`config.mk`:
```
export PLATFORM = ihp-sg13g2
export DESIGN_NAME = comp_multiplier
export DESIGN_NICKNAME = d
export VERILOG_FILES = /design/src/rtl/comp_pkg.sv /design/src/rtl/comp_mul_step.sv /design/src/rtl/comp_multiplier.sv
export SDC_FILE = /design/constraint.sdc
export NUM_CORES = 1
export LEC_CHECK = 0
export BUFFER_PORTS_ARGS = -buffer_cell sg13g2_buf_2
export CORE_AREA = 20 20 207 210
export DETAILED_ROUTE_END_ITERATION = 16
export DIE_AREA = 0 0 227 230
export SLEW_MARGIN = 0
export SYNTH_ARGS = -nofsm -noshare
export SYNTH_HDL_FRONTEND = slang
export SYNTH_SLANG_ARGS = --single-unit
```
`constraint.sdc`:
```
create_clock -name clk -period 2.2 [get_ports clk]
set_clock_uncertainty 0.05 [all_clocks]
set_input_delay 0.22 -clock clk [delete_from_list [all_inputs] [get_ports clk]]
set_output_delay 0.22 -clock clk [all_outputs]
set_load 0.02 [all_outputs]
```
`src/rtl/comp_pkg.sv`:
```
// ============================================================================
// comp_pkg : shared FSM state type and default operand width for the
//            sequential multiply/divide units.
// Rev 1.0
// ============================================================================
`default_nettype none

package comp_pkg;

  localparam int COMP_WIDTH = 32;

  typedef enum logic [1:0] {
    IDLE = 2'd0,
    CALC = 2'd1,
    DONE = 2'd2
  } comp_state_e;

endpackage : comp_pkg

`default_nettype wire

```
`src/rtl/comp_mul_step.sv`:
```
// ============================================================================
// comp_mul_step : one add-and-shift iteration of the shift-add multiplier.
// Rev 1.0
// ============================================================================
`default_nettype none

module comp_mul_step
  import comp_pkg::*;
#(
  parameter int WIDTH = COMP_WIDTH
) (
  input  logic [2*WIDTH-1:0] prod,
  input  logic [WIDTH-1:0]   mcand,
  output logic [2*WIDTH-1:0] prod_next
);

  logic [WIDTH:0] w_addend;
  logic [WIDTH:0] w_sum;

  always_comb begin
    w_addend  = prod[0] ? {1'b0, mcand} : '0;
    // The carry out of the upper half lands in the MSB after the shift.
    w_sum     = {1'b0, prod[2*WIDTH-1:WIDTH]} + w_addend;
    prod_next = {w_sum, prod[WIDTH-1:1]};
  end

endmodule : comp_mul_step

`default_nettype wire

```
`src/rtl/comp_multiplier.sv`:
```
// ============================================================================
// comp_multiplier : sequential unsigned shift-add multiplier, Run/Ready
//                   handshake, one partial-product step per clock.
// Rev 1.0
// ============================================================================
`default_nettype none

module comp_multiplier
  import comp_pkg::*;
#(
  parameter int WIDTH = COMP_WIDTH
) (
  input  logic               clk,
  input  logic               Reset,
  input  logic               Run,
  input  logic [WIDTH-1:0]   Multiplicand,
  input  logic [WIDTH-1:0]   Multiplier,
  output logic [2*WIDTH-1:0] Product,
  output logic               Ready
);

  localparam int CNT_W = $clog2(WIDTH) + 1;

  comp_state_e        state_q, state_d;
  logic [2*WIDTH-1:0] prod_q, prod_d;
  logic [2*WIDTH-1:0] w_step_prod;
  logic [WIDTH-1:0]   mcand_q, mcand_d;
  logic [CNT_W-1:0]   cnt_q, cnt_d;
  logic               ready_q, ready_d;

  comp_mul_step #(
    .WIDTH (WIDTH)
  ) u_step (
    .prod      (prod_q),
    .mcand     (mcand_q),
    .prod_next (w_step_prod)
  );

  always_ff @(posedge clk) begin
    if (Reset) begin
      state_q <= IDLE;
      prod_q  <= '0;
      mcand_q <= '0;
      cnt_q   <= '0;
      ready_q <= 1'b0;
    end else begin
      state_q <= state_d;
      prod_q  <= prod_d;
      mcand_q <= mcand_d;
      cnt_q   <= cnt_d;
      ready_q <= ready_d;
    end
  end

  always_comb begin
    state_d = state_q;
    prod_d  = prod_q;
    mcand_d = mcand_q;
    cnt_d   = cnt_q;
    unique case (state_q)
      IDLE: begin
        if (Run) begin
          mcand_d = Multiplicand;
          prod_d  = {{WIDTH{1'b0}}, Multiplier};
          cnt_d   = '0;
          state_d = CALC;
        end
      end
      CALC: begin
        prod_d = w_step_prod;
        cnt_d  = cnt_q + CNT_W'(1);
        if (cnt_q == CNT_W'(WIDTH - 1)) begin
          state_d = DONE;
        end
      end
      DONE: begin
        // Run must be seen low before another load can happen.
        if (!Run) begin
          state_d = IDLE;
        end
      end
      default: state_d = IDLE;
    endcase
    ready_d = (state_d == DONE);
  end

  assign Product = prod_q;
  assign Ready   = ready_q;

endmodule : comp_multiplier

`default_nettype wire

```
==> results of run 1 <==
[cells in the final DEF (no fill, tap or decap), types with 14 or more instances in the layout]
cell type / count
buf_2: 155
a221oi_1: 35
o21ai_1: 76
and2_1: 14
nand2_1: 125
a21oi_1: 76
a22oi_1: 55
dfrbpq_1: 95
a21o_1: 14
tiehi: 104
buf_16: 16
inv_1: 56
xor2_1: 15
nand3_1: 24
nor3_1: 27
nor2_1: 135
xnor2_1: 39
buf_1: 222
nand2b_1: 46
[per-stage QoR]
step	power, mW	setup TNS, ns	setup WS [ns]
5_1_grt	5.182	-6.128	-0.6251
4_1_cts	5.016	-2.443	-0.3298
3_5_place_dp	3.254	-2.171	-0.3789
6_report	4.996	-2.978	-0.3940
2_1_floorplan	3.080	-0.6222	-0.1708
3_3_place_gp	3.247	-1.498	-0.2615
[power groups by stage]
stage / clock, mW / combinational (mW) / sequential, mW
global route: 1.86 / 0.589 / 2.73
floorplan: 0 / 0.333 / 2.75
global placement: 0 / 0.503 / 2.74
CTS: 1.78 / 0.516 / 2.72
finish: 1.75 / 0.527 / 2.72
detailed placement: 0 / 0.508 / 2.75
[routing by layer]
| layer | vias up | GRT usage, % |
|---|---|---|
| Metal1 | 4258 | - |
| Metal2 | 3590 | 20.64 |
| Metal3 | 206 | 14.31 |
| Metal4 | 4 | 0 |
| Metal5 | - | 0 |
[flip-flops by register name, summed over array words and instances, names as in the netlist]
register / count
cnt_q: 6
mcand_q: 32
Product: 64
state_q: 2
[area by class of cell]
class | count | area [sq um]
clock inverters | 8 | 43.55
multi-input cells | 763 | 7363
flip-flops and latches | 104 | 5111
inverters | 49 | 268.5
repair buffers | 380 | 3141
tie cells | 104 | 754.8
fillers | 2141 | 17110
clock buffers | 23 | 792.9
[logic make-up after synthesis]
| kind of cell | after synthesis | synth area share (%) |
|---|---|---|
| buffers and inverters | 159 | 10.32 |
| XOR/XNOR | 54 | 5.688 |
| other | 1 | 0.05267 |
| AND/OR/NAND/NOR | 441 | 26.61 |
| multiplexers | 2 | 0.2633 |
| flip-flops | 104 | 36.97 |
| AO/OA/AOI/OAI | 266 | 20.09 |
[critical path, delay by kind of cell, from the launching register on]
family                 cells  cell delay, ns
buffers and inverters      2            0.25
DFF                        1            0.19
AOI/OAI and AO/OA          9            1.28
and+or+nand+nor            5            0.68
[worst max path at each step]
stage	endpoint
after floorplan	Product[63]$_SDFFE_PP0P_
after global placement	Product[59]$_SDFFE_PP0P_
after detailed placement	Product[63]$_SDFFE_PP0P_
after CTS	Product[59]$_SDFFE_PP0P_
after global routing	Product[63]$_SDFFE_PP0P_
final	Product[63]$_SDFFE_PP0P_
[what timing repair did]
item / CTS / global route
setup buffers: 25 / 16
setup endpoints to repair: 11 / 17
hold endpoints to repair: 0 / 5
pin swaps: 38 / 39
hold buffers: 0 / 5
gates cloned: 0 / 0
gates resized for setup: 16 / 18
==> results.py, run 1 <==
metrics = {
    "clocking": {
        "cts.sink_count": 104,
        "htree_levels": 4,
        "cts_made_buffers": 17,
        "cts_tree": "done",
        "clockBufferDepth": 2,
        "root_buffer": "buf_8",
        "clk_pin_slew_ns": 0.03,
        "clock_latency_ns": 0.31,
    },
    "worst_setup_path": {
        "critPathSlowestCell": "o21ai_1",
        "rr_worst_depth": 16,
        "cp.required_ns": 2.31,
        "start_kind": "flip-flop",
        "end_kind": "flip-flop",
        "rr_startpoint": "mcand_q[1]$_SDFFE_PP0P_",
        "worstSetupPathType": "flip-flop to flip-flop",
        "crit_fanout": 4,
        "crit_path_max_incr_delay_ns": 0.21,
        "timing.rr.end": "Product[63]$_SDFFE_PP0P_",
        "arrival_ns": 2.70,
        "worst_path_most_repeated_cell": "o21ai_1",
        "reg2reg_slack_ns": -0.39,
        "worstPathCellList": "a22oi_1, o21ai_1, nand2_1, a221oi_1, buf_2, a221oi_1, o21ai_1, nand4_1, and4_2, nor3_2, o21ai_1, buf_2, nand2_2, o21ai_1, a21o_1, a221oi_1",
        "startpoint": "mcand_q[1]$_SDFFE_PP0P_",
    },
    "timing": {
        "layout_min_cycle_time_ns": 2.594,
        "drv_fanout": 1,
        "worst_pin_slew_ns": 0.4914,
        "setup_violations": 13,
        "finalCritPeriodShare_pct": 117.9,
        "finalHoldViolCount": 0,
        "max_freq_mhz": 385.5,
        "rsz0062_at_grt": "true",
        "slew-limit-headroom_pct": 80.40,
        "worst_hold_slack_ns": 0.03087,
        "slew_violations": 0,
        "layout_setup_ws_ns": -0.3940,
    },
    "job": {
        "maxCapViolCount": 0,
    },
    "power": {
        "p_comb_share_pct": 10.5,
        "ir_drop_mv": 7.080,
        "p_switching_mw": 0.9888,
        "p_int_mw": 4.006,
        "power_frac_clock_pct": 35.0,
        "cellPowerDensity_nw_per_um2": 285.9,
        "seqPwrFrac_pct": 54.5,
        "p_leak_nw": 1134,
        "power_switching_share_pct": 19.79,
    },
    "worst_hold_path": {
        "hold_start": "Multiplicand[8]",
        "hold_path.class": "primary input to flip-flop",
        "min_to": "mcand_q[8]$_SDFFE_PP0P_",
        "hold_depth": 3,
    },
    "die": {
        "placementRows": 49,
        "core_area_sq_um": 34580,
        "num_tap_cells": 0,
        "start_util_pct": 39.85,
        "boundaryPins": 132,
        "die_width_um": 227,
        "dieArea_sq_um": 52210,
        "die_h_um": 230,
    },
    "detailed_routing": {
        "drtIter0Drc": 470,
        "wl_um": 33030,
        "drt-metal2-wl_um": 16720,
        "post_drt_wl_per_cell_um": 23.08,
        "wl_metal4_um": 1057,
        "route.antenna.remaining_nets": 0,
        "dr.max_layer_used": "Metal5",
        "drt_pass1_iterations": 4,
        "drc_errors": 0,
        "vias": 8058,
        "viasPerCell": 5.631,
        "wl_metal3_um": 15240,
    },
    "layout": {
        "syn_to_final_growth_pct": 26.79,
        "antenna_cells": 0,
        "nets": 1486,
        "final_cells": 1431,
        "final_core_util_pct": 50.53,
        "drive_gt1_share_pct": 15.09,
        "fin_area_sq_um": 17470,
    },
    "logic_synthesis": {
        "synth_top_area_cell": "dfrbpq_1",
        "syn_inst": 1027,
        "yosysWarnings": 1,
        "netlist_area_sq_um": 13780,
        "synth-main-ff-cell": "dfrbpq_1",
        "synth_commonest_cells": "nor2_1 (137), nand2_1 (128), dfrbpq_1 (104), a21oi_1 (83), buf_1 (77)",
        "yosysSeqAreaShare_pct": 36.97,
        "synth_top_area_share_pct": 36.97,
        "synth_area_leaders": "dfrbpq_1 (37%), nor2_1 (7.2%), nand2_1 (6.7%)",
        "synth_cell_types": 39,
        "synth_most_common_cell": "nor2_1",
        "syn_area_per_cell_sq_um": 13.42,
        "ys_seq_elements": 104,
    },
    "placed_design": {
        "dp_cells": 1363,
        "gp_congestion": 0.5599,
        "placedInstanceArea_sq_um": 16160,
        "port_buffers": 131,
        "post-dp-hpwl_um": 25810,
    },
    "global_route": {
        "antenna_found_initial": 0,
        "grt_max_degree": 17,
        "grt_pass1_vias": 8240,
        "grt_pass1_wl_um": 52260,
        "grtUsageTotal_pct": 8.557,
        "overflow": 0,
    },
    "outcome": {
        "violations": "fanout limit, setup timing",
        "status": "finished, violations left",
    },
}
Power figures use the tool's default switching activity.
==> inputs of run 2 (changes only) <==
Clock period 2.2 ns to 3.3 ns, I/O delays scaled along.
==> results.py, run 2 (synthesized netlist as in run 1, its figures left out) <==
metrics = {
    "outcome": {
        "status": "finished, violations left",
        "violations": "fanout limit",
    },
    "detailed_routing": {
        "drt-metal2-wl_um": 15720,
        "route.antenna.remaining_nets": 0,
        "wl_um": 30310,
        "wl_metal4_um": 826,
        "drtIter0Drc": 412,
        "drt_pass1_iterations": 6,
        "wl_metal3_um": 13770,
        "post_drt_wl_per_cell_um": 23.94,
        "drc_errors": 0,
        "vias": 7436,
        "viasPerCell": 5.874,
    },
    "layout": {
        "final_core_util_pct": 46.30,
        "final_cell_mix": "nor2_1 (137), buf_2 (132), nand2_1 (128)",
        "largest_reg_flops": 64,
        "final_cells": 1266,
        "n_fill_cell": 2182,
        "syn_to_final_growth_pct": 16.18,
        "antenna_cells": 0,
        "nets": 1327,
        "layout.cells.most_common": "nor2_1",
        "drive_gt1_share_pct": 12.80,
    },
    "die": {
        "placementRows": 49,
        "die_h_um": 230,
        "boundaryPins": 132,
        "dieArea_sq_um": 52210,
        "die_width_um": 227,
        "start_util_pct": 39.85,
        "core_area_sq_um": 34580,
        "num_tap_cells": 0,
    },
    "clocking": {
        "cts_resized": 0,
        "root_buffer": "buf_8",
        "clk_pin_slew_ns": 0.03,
        "holdBufCountCts": 0,
        "cts_tree": "done",
        "clock_latency_ns": 0.31,
        "htree_levels": 4,
        "post_cts.repair.setup_buffers": 0,
        "cts_made_buffers": 17,
        "clockBufferDepth": 2,
        "cts.sink_count": 104,
    },
    "power": {
        "p_int_mw": 2.631,
        "p_leak_nw": 1216,
        "seqPwrFrac_pct": 55.8,
        "p_comb_share_pct": 9.7,
        "ir_drop_mv": 7.204,
        "p_switching_mw": 0.6258,
        "power_switching_share_pct": 19.21,
        "power_frac_clock_pct": 34.5,
        "cellPowerDensity_nw_per_um2": 203.4,
    },
    "worst_setup_path": {
        "start_kind": "flip-flop",
        "reg2reg_slack_ns": 0.29,
        "worstSetupPathType": "flip-flop to flip-flop",
        "arrival_ns": 3.12,
        "cp.required_ns": 3.41,
        "startpoint": "Product[32]$_SDFFE_PP0P_",
        "timing.rr.end": "Product[63]$_SDFFE_PP0P_",
        "rr_startpoint": "Product[32]$_SDFFE_PP0P_",
        "rr_worst_depth": 14,
        "crit_fanout": 7,
        "end_kind": "flip-flop",
    },
    "timing": {
        "max_freq_mhz": 332.7,
        "finalHoldViolCount": 0,
        "layout_min_cycle_time_ns": 3.005,
        "slew_violations": 0,
        "rsz0062_at_grt": "false",
        "tns_ns": 0,
        "layout_setup_ws_ns": 0.2946,
        "worst_pin_slew_ns": 0.4431,
        "finalCritPeriodShare_pct": 91.07,
        "drv_fanout": 1,
        "setup_violations": 0,
        "slew-limit-headroom_pct": 82.33,
    },
    "worst_hold_path": {
        "hold_path.class": "primary input to flip-flop",
        "hold_depth": 3,
        "min_to": "mcand_q[26]$_SDFFE_PP0P_",
        "hold_start": "Multiplicand[26]",
    },
    "job": {
        "maxCapViolCount": 0,
    },
    "global_route": {
        "overflow": 0,
        "antenna_found_initial": 0,
        "grt_pass1_wl_um": 48290,
        "grt_max_degree": 17,
        "grt_pass1_vias": 7624,
        "grtUsageTotal_pct": 7.843,
    },
    "placed_design": {
        "post-dp-hpwl_um": 24360,
        "gp_congestion": 0.5618,
        "port_buffers": 131,
        "post-place-ws_ns": 0.3086,
        "dp_cells": 1241,
    },
}
[run 2: cell types whose count changed in the layout (fill, tap and decap cells not counted), sizes merged]
cell and change:
buf -160, dlygate4sd3 -5
[run 2: how the worst max path moves through the flow]
stage	endpoint	slack (ns)	depth (start not counted)
finish	Product[63]$_SDFFE_PP0P_	0.29	14
global route	Product[63]$_SDFFE_PP0P_	0.003	14
CTS	Product[63]$_SDFFE_PP0P_	0.28	14
detailed placement	Product[63]$_SDFFE_PP0P_	0.31	14
global placement	Product[63]$_SDFFE_PP0P_	0.44	14
floorplan	Product[63]$_SDFFE_PP0P_	0.84	16
[run 2: critical path, stage by stage (launching register included)]
cell and delay (ns):
dfrbpq_1 0.22, a22oi_1 0.11, o21ai_1 0.18, a21oi_2 0.13, a221oi_1 0.41, a221oi_1 0.32, o21ai_1 0.28, nand4_1 0.19
and4_2 0.16, nor3_2 0.15, o21ai_1 0.17, and2_1 0.20, a21oi_2 0.09, nor4_2 0.05, a221oi_1 0.13
[run 2: area by class of cell]
| cell class | count | area, sq um | share of cell area (%) |
|---|---|---|---|
| Multi-Input combinational cell | 763 | 7258 | 45.33 |
| Sequential cell | 104 | 5095 | 31.82 |
| Clock buffer | 17 | 749.3 | 4.680 |
| Tie cell | 104 | 754.8 | 4.714 |
| Inverter | 49 | 268.5 | 1.677 |
| Timing Repair Buffer | 221 | 1843 | 11.51 |
| Clock inverter | 8 | 43.55 | 0.2720 |
[run 2: metal layers]
layer,vias to the layer above,share of wire (%),global-route usage [%]
Metal1,3932,-,-
Metal2,3361,52,19.43
Metal3,143,45,12.61
Metal4,0,2.7,0.1459
Metal5,-,0,0
[run 2: power groups by stage]
stage / Combinational (mW) / Clock (mW) / Sequential [mW]
floorplan: 0.220 / 0 / 1.83
global placement: 0.311 / 0 / 1.83
detailed placement: 0.315 / 0 / 1.83
CTS: 0.316 / 1.14 / 1.82
global route: 0.355 / 1.19 / 1.82
finish: 0.317 / 1.12 / 1.82
[run 2: per-stage QoR]
step	hold slack [ns]	total power, mW	cell area [sq um]
global route	0.1038	3.371	16010
finish	0.1432	3.258	16010
CTS	0.1232	3.279	16010
global placement	0.2379	2.144	15220
detailed placement	0.2425	2.149	15220
floorplan	0.2376	2.050	14530
==> inputs of run 3 (changes only) <==
Settings changed: BUFFER_PORTS_ARGS -buffer_cell sg13g2_buf_2 to not set, DONT_BUFFER_PORTS set to 1, PLACE_DENSITY_LB_ADDON set to 0.3, SLEW_MARGIN 0 to 20.
==> results.py, run 3 (synthesized netlist as in run 1, its figures left out) <==
metrics = {
    "timing": {
        "finalHoldViolCount": 0,
        "finalCritPeriodShare_pct": 88.28,
        "slew-limit-headroom_pct": 82.18,
        "layout_min_cycle_time_ns": 2.913,
        "tns_ns": 0,
        "worst_hold_slack_ns": 0.03746,
        "worst_pin_slew_ns": 0.4467,
        "setup_violations": 0,
        "rsz0062_at_grt": "false",
        "drv_fanout": 1,
        "slew_violations": 0,
        "max_freq_mhz": 343.3,
    },
    "worst_setup_path": {
        "path_buf_inv": 0,
        "crit_family": "compound AO/OA/AOI/OAI gates",
        "worstPathCellList": "a22oi_1, o21ai_1, a21oi_2, a221oi_1, a221oi_1, o21ai_1, nand4_1, and4_2, nor3_2, o21ai_1, and2_1, o21ai_1, mux2_1, nand2_1",
        "arrival_ns": 3.05,
        "rr_startpoint": "Product[32]$_SDFFE_PP0P_",
        "rr_worst_depth": 14,
        "crit_fanout": 7,
        "end_kind": "flip-flop",
        "start_kind": "flip-flop",
        "reg2reg_slack_ns": 0.39,
        "cp.required_ns": 3.43,
        "timing.rr.end": "Product[61]$_SDFFE_PP0P_",
        "crit_path_max_incr_delay_ns": 0.30,
        "worst_path_most_repeated_cell": "o21ai_1",
        "critPathSlowestCell": "a221oi_1",
        "cp.depth": 14,
        "worstSetupPathType": "flip-flop to flip-flop",
    },
    "layout": {
        "nets": 1173,
        "antenna_cells": 0,
        "final_cell_mix": "nor2_1 (137), nand2_1 (128), dfrbpq_1 (104), tiehi (104), a21oi_1 (83)",
        "drive_gt1_share_pct": 2.878,
        "largest_reg_flops": 64,
        "syn_to_final_growth_pct": 6.358,
        "layout.cells.most_common": "nor2_1",
    },
    "detailed_routing": {
        "wl_metal3_um": 14020,
        "vias": 6906,
        "route.antenna.remaining_nets": 0,
        "viasPerCell": 6.210,
        "drtIter0Drc": 361,
        "wl_metal4_um": 689,
        "drt-metal2-wl_um": 14540,
        "drt_pass1_iterations": 4,
        "post_drt_wl_per_cell_um": 26.35,
        "wl_um": 29300,
        "drc_errors": 0,
    },
    "power": {
        "seqPwrFrac_pct": 57.9,
        "power_frac_clock_pct": 35.2,
        "p_switching_mw": 0.5971,
        "p_leak_nw": 1292,
        "cellPowerDensity_nw_per_um2": 217.4,
        "p_comb_share_pct": 6.9,
        "power_switching_share_pct": 18.73,
        "ir_drop_mv": 2.403,
        "p_int_mw": 2.589,
    },
    "job": {
        "maxCapViolCount": 0,
    },
    "clocking": {
        "root_buffer": "buf_8",
        "cts.sink_count": 104,
        "clock_latency_ns": 0.30,
        "clk_pin_slew_ns": 0.03,
        "htree_levels": 4,
        "cts_made_buffers": 17,
        "cts_tree": "done",
        "post_cts.repair.setup_buffers": 0,
        "clockBufferDepth": 2,
        "cts_resized": 0,
        "holdBufCountCts": 0,
    },
    "die": {
        "start_util_pct": 39.85,
        "die_width_um": 227,
        "boundaryPins": 132,
        "placementRows": 49,
        "die_h_um": 230,
        "dieArea_sq_um": 52210,
        "num_tap_cells": 0,
        "core_area_sq_um": 34580,
    },
    "global_route": {
        "grtUsageTotal_pct": 7.613,
        "overflow": 0,
        "grt_pass1_vias": 7028,
        "grt_max_degree": 101,
        "antenna_found_initial": 0,
        "grt_pass1_wl_um": 46300,
    },
    "worst_hold_path": {
        "hold_path.class": "primary input to flip-flop",
        "min_to": "mcand_q[7]$_SDFFE_PP0P_",
        "hold_depth": 1,
        "hold_start": "Reset",
    },
    "placed_design": {
        "port_buffers": 0,
        "gp_congestion": 0.5603,
        "post-dp-hpwl_um": 22630,
    },
    "outcome": {
        "status": "finished, violations left",
        "violations": "fanout limit",
    },
}
[run 3: cell type report]
class                           count  area, sq um
Sequential cell                   104         5095
Inverter                           49        268.5
Clock inverter                      8        43.55
Clock buffer                       17        749.3
Tie cell                          104        754.8
Fill cell                        2207        19930
Timing Repair Buffer               67        489.9
Multi-Input combinational cell    763         7258
[run 3: worst max-delay path by stage]
stage | end | from | slack (ns)
6_report | Product[61]$_SDFFE_PP0P_ | Product[32]$_SDFFE_PP0P_ | 0.39
2_1_floorplan | Product[63]$_SDFFE_PP0P_ | Product[0]$_SDFFE_PP0P_ | 0.84
3_3_place_gp | Product[63]$_SDFFE_PP0P_ | Product[32]$_SDFFE_PP0P_ | 0.47
5_1_grt | Product[60]$_SDFFE_PP0P_ | Product[32]$_SDFFE_PP0P_ | 0.06
4_1_cts | Product[61]$_SDFFE_PP0P_ | Product[32]$_SDFFE_PP0P_ | 0.35
3_5_place_dp | Product[61]$_SDFFE_PP0P_ | Product[32]$_SDFFE_PP0P_ | 0.38
[run 3: power groups by stage]
stage | Sequential [mW] | Clock, mW | Combinational (mW)
2_1_floorplan | 1.83 | 0 | 0.220
3_3_place_gp | 1.86 | 0 | 0.215
3_5_place_dp | 1.86 | 0 | 0.217
4_1_cts | 1.85 | 1.15 | 0.218
5_1_grt | 1.85 | 1.19 | 0.252
6_report | 1.85 | 1.12 | 0.221
[run 3: routing by layer]
metal	global-route usage, %	share of wire [%]	vias up
Metal4	0	2.4	4
Metal5	0	0.15	-
Metal3	12.99	48	137
Metal2	18.03	50	3141
Metal1	-	-	3624
[run 3: stage by stage]
| stage | utilization, % | std cells | area, sq um | setup WS, ns | power, mW |
|---|---|---|---|---|---|
| floorplan | - | 1130 | 14530 | 0.8373 | 2.050 |
| CTS | 42.39 | 1112 | 14660 | 0.3507 | 3.216 |
| global placement | 40.09 | 1087 | 13870 | 0.4724 | 2.079 |
| finish | 42.39 | 1112 | 14660 | 0.3868 | 3.187 |
| global route | 42.39 | 1112 | 14660 | 0.06061 | 3.299 |
| detailed placement | 40.09 | 1087 | 13870 | 0.3770 | 2.082 |
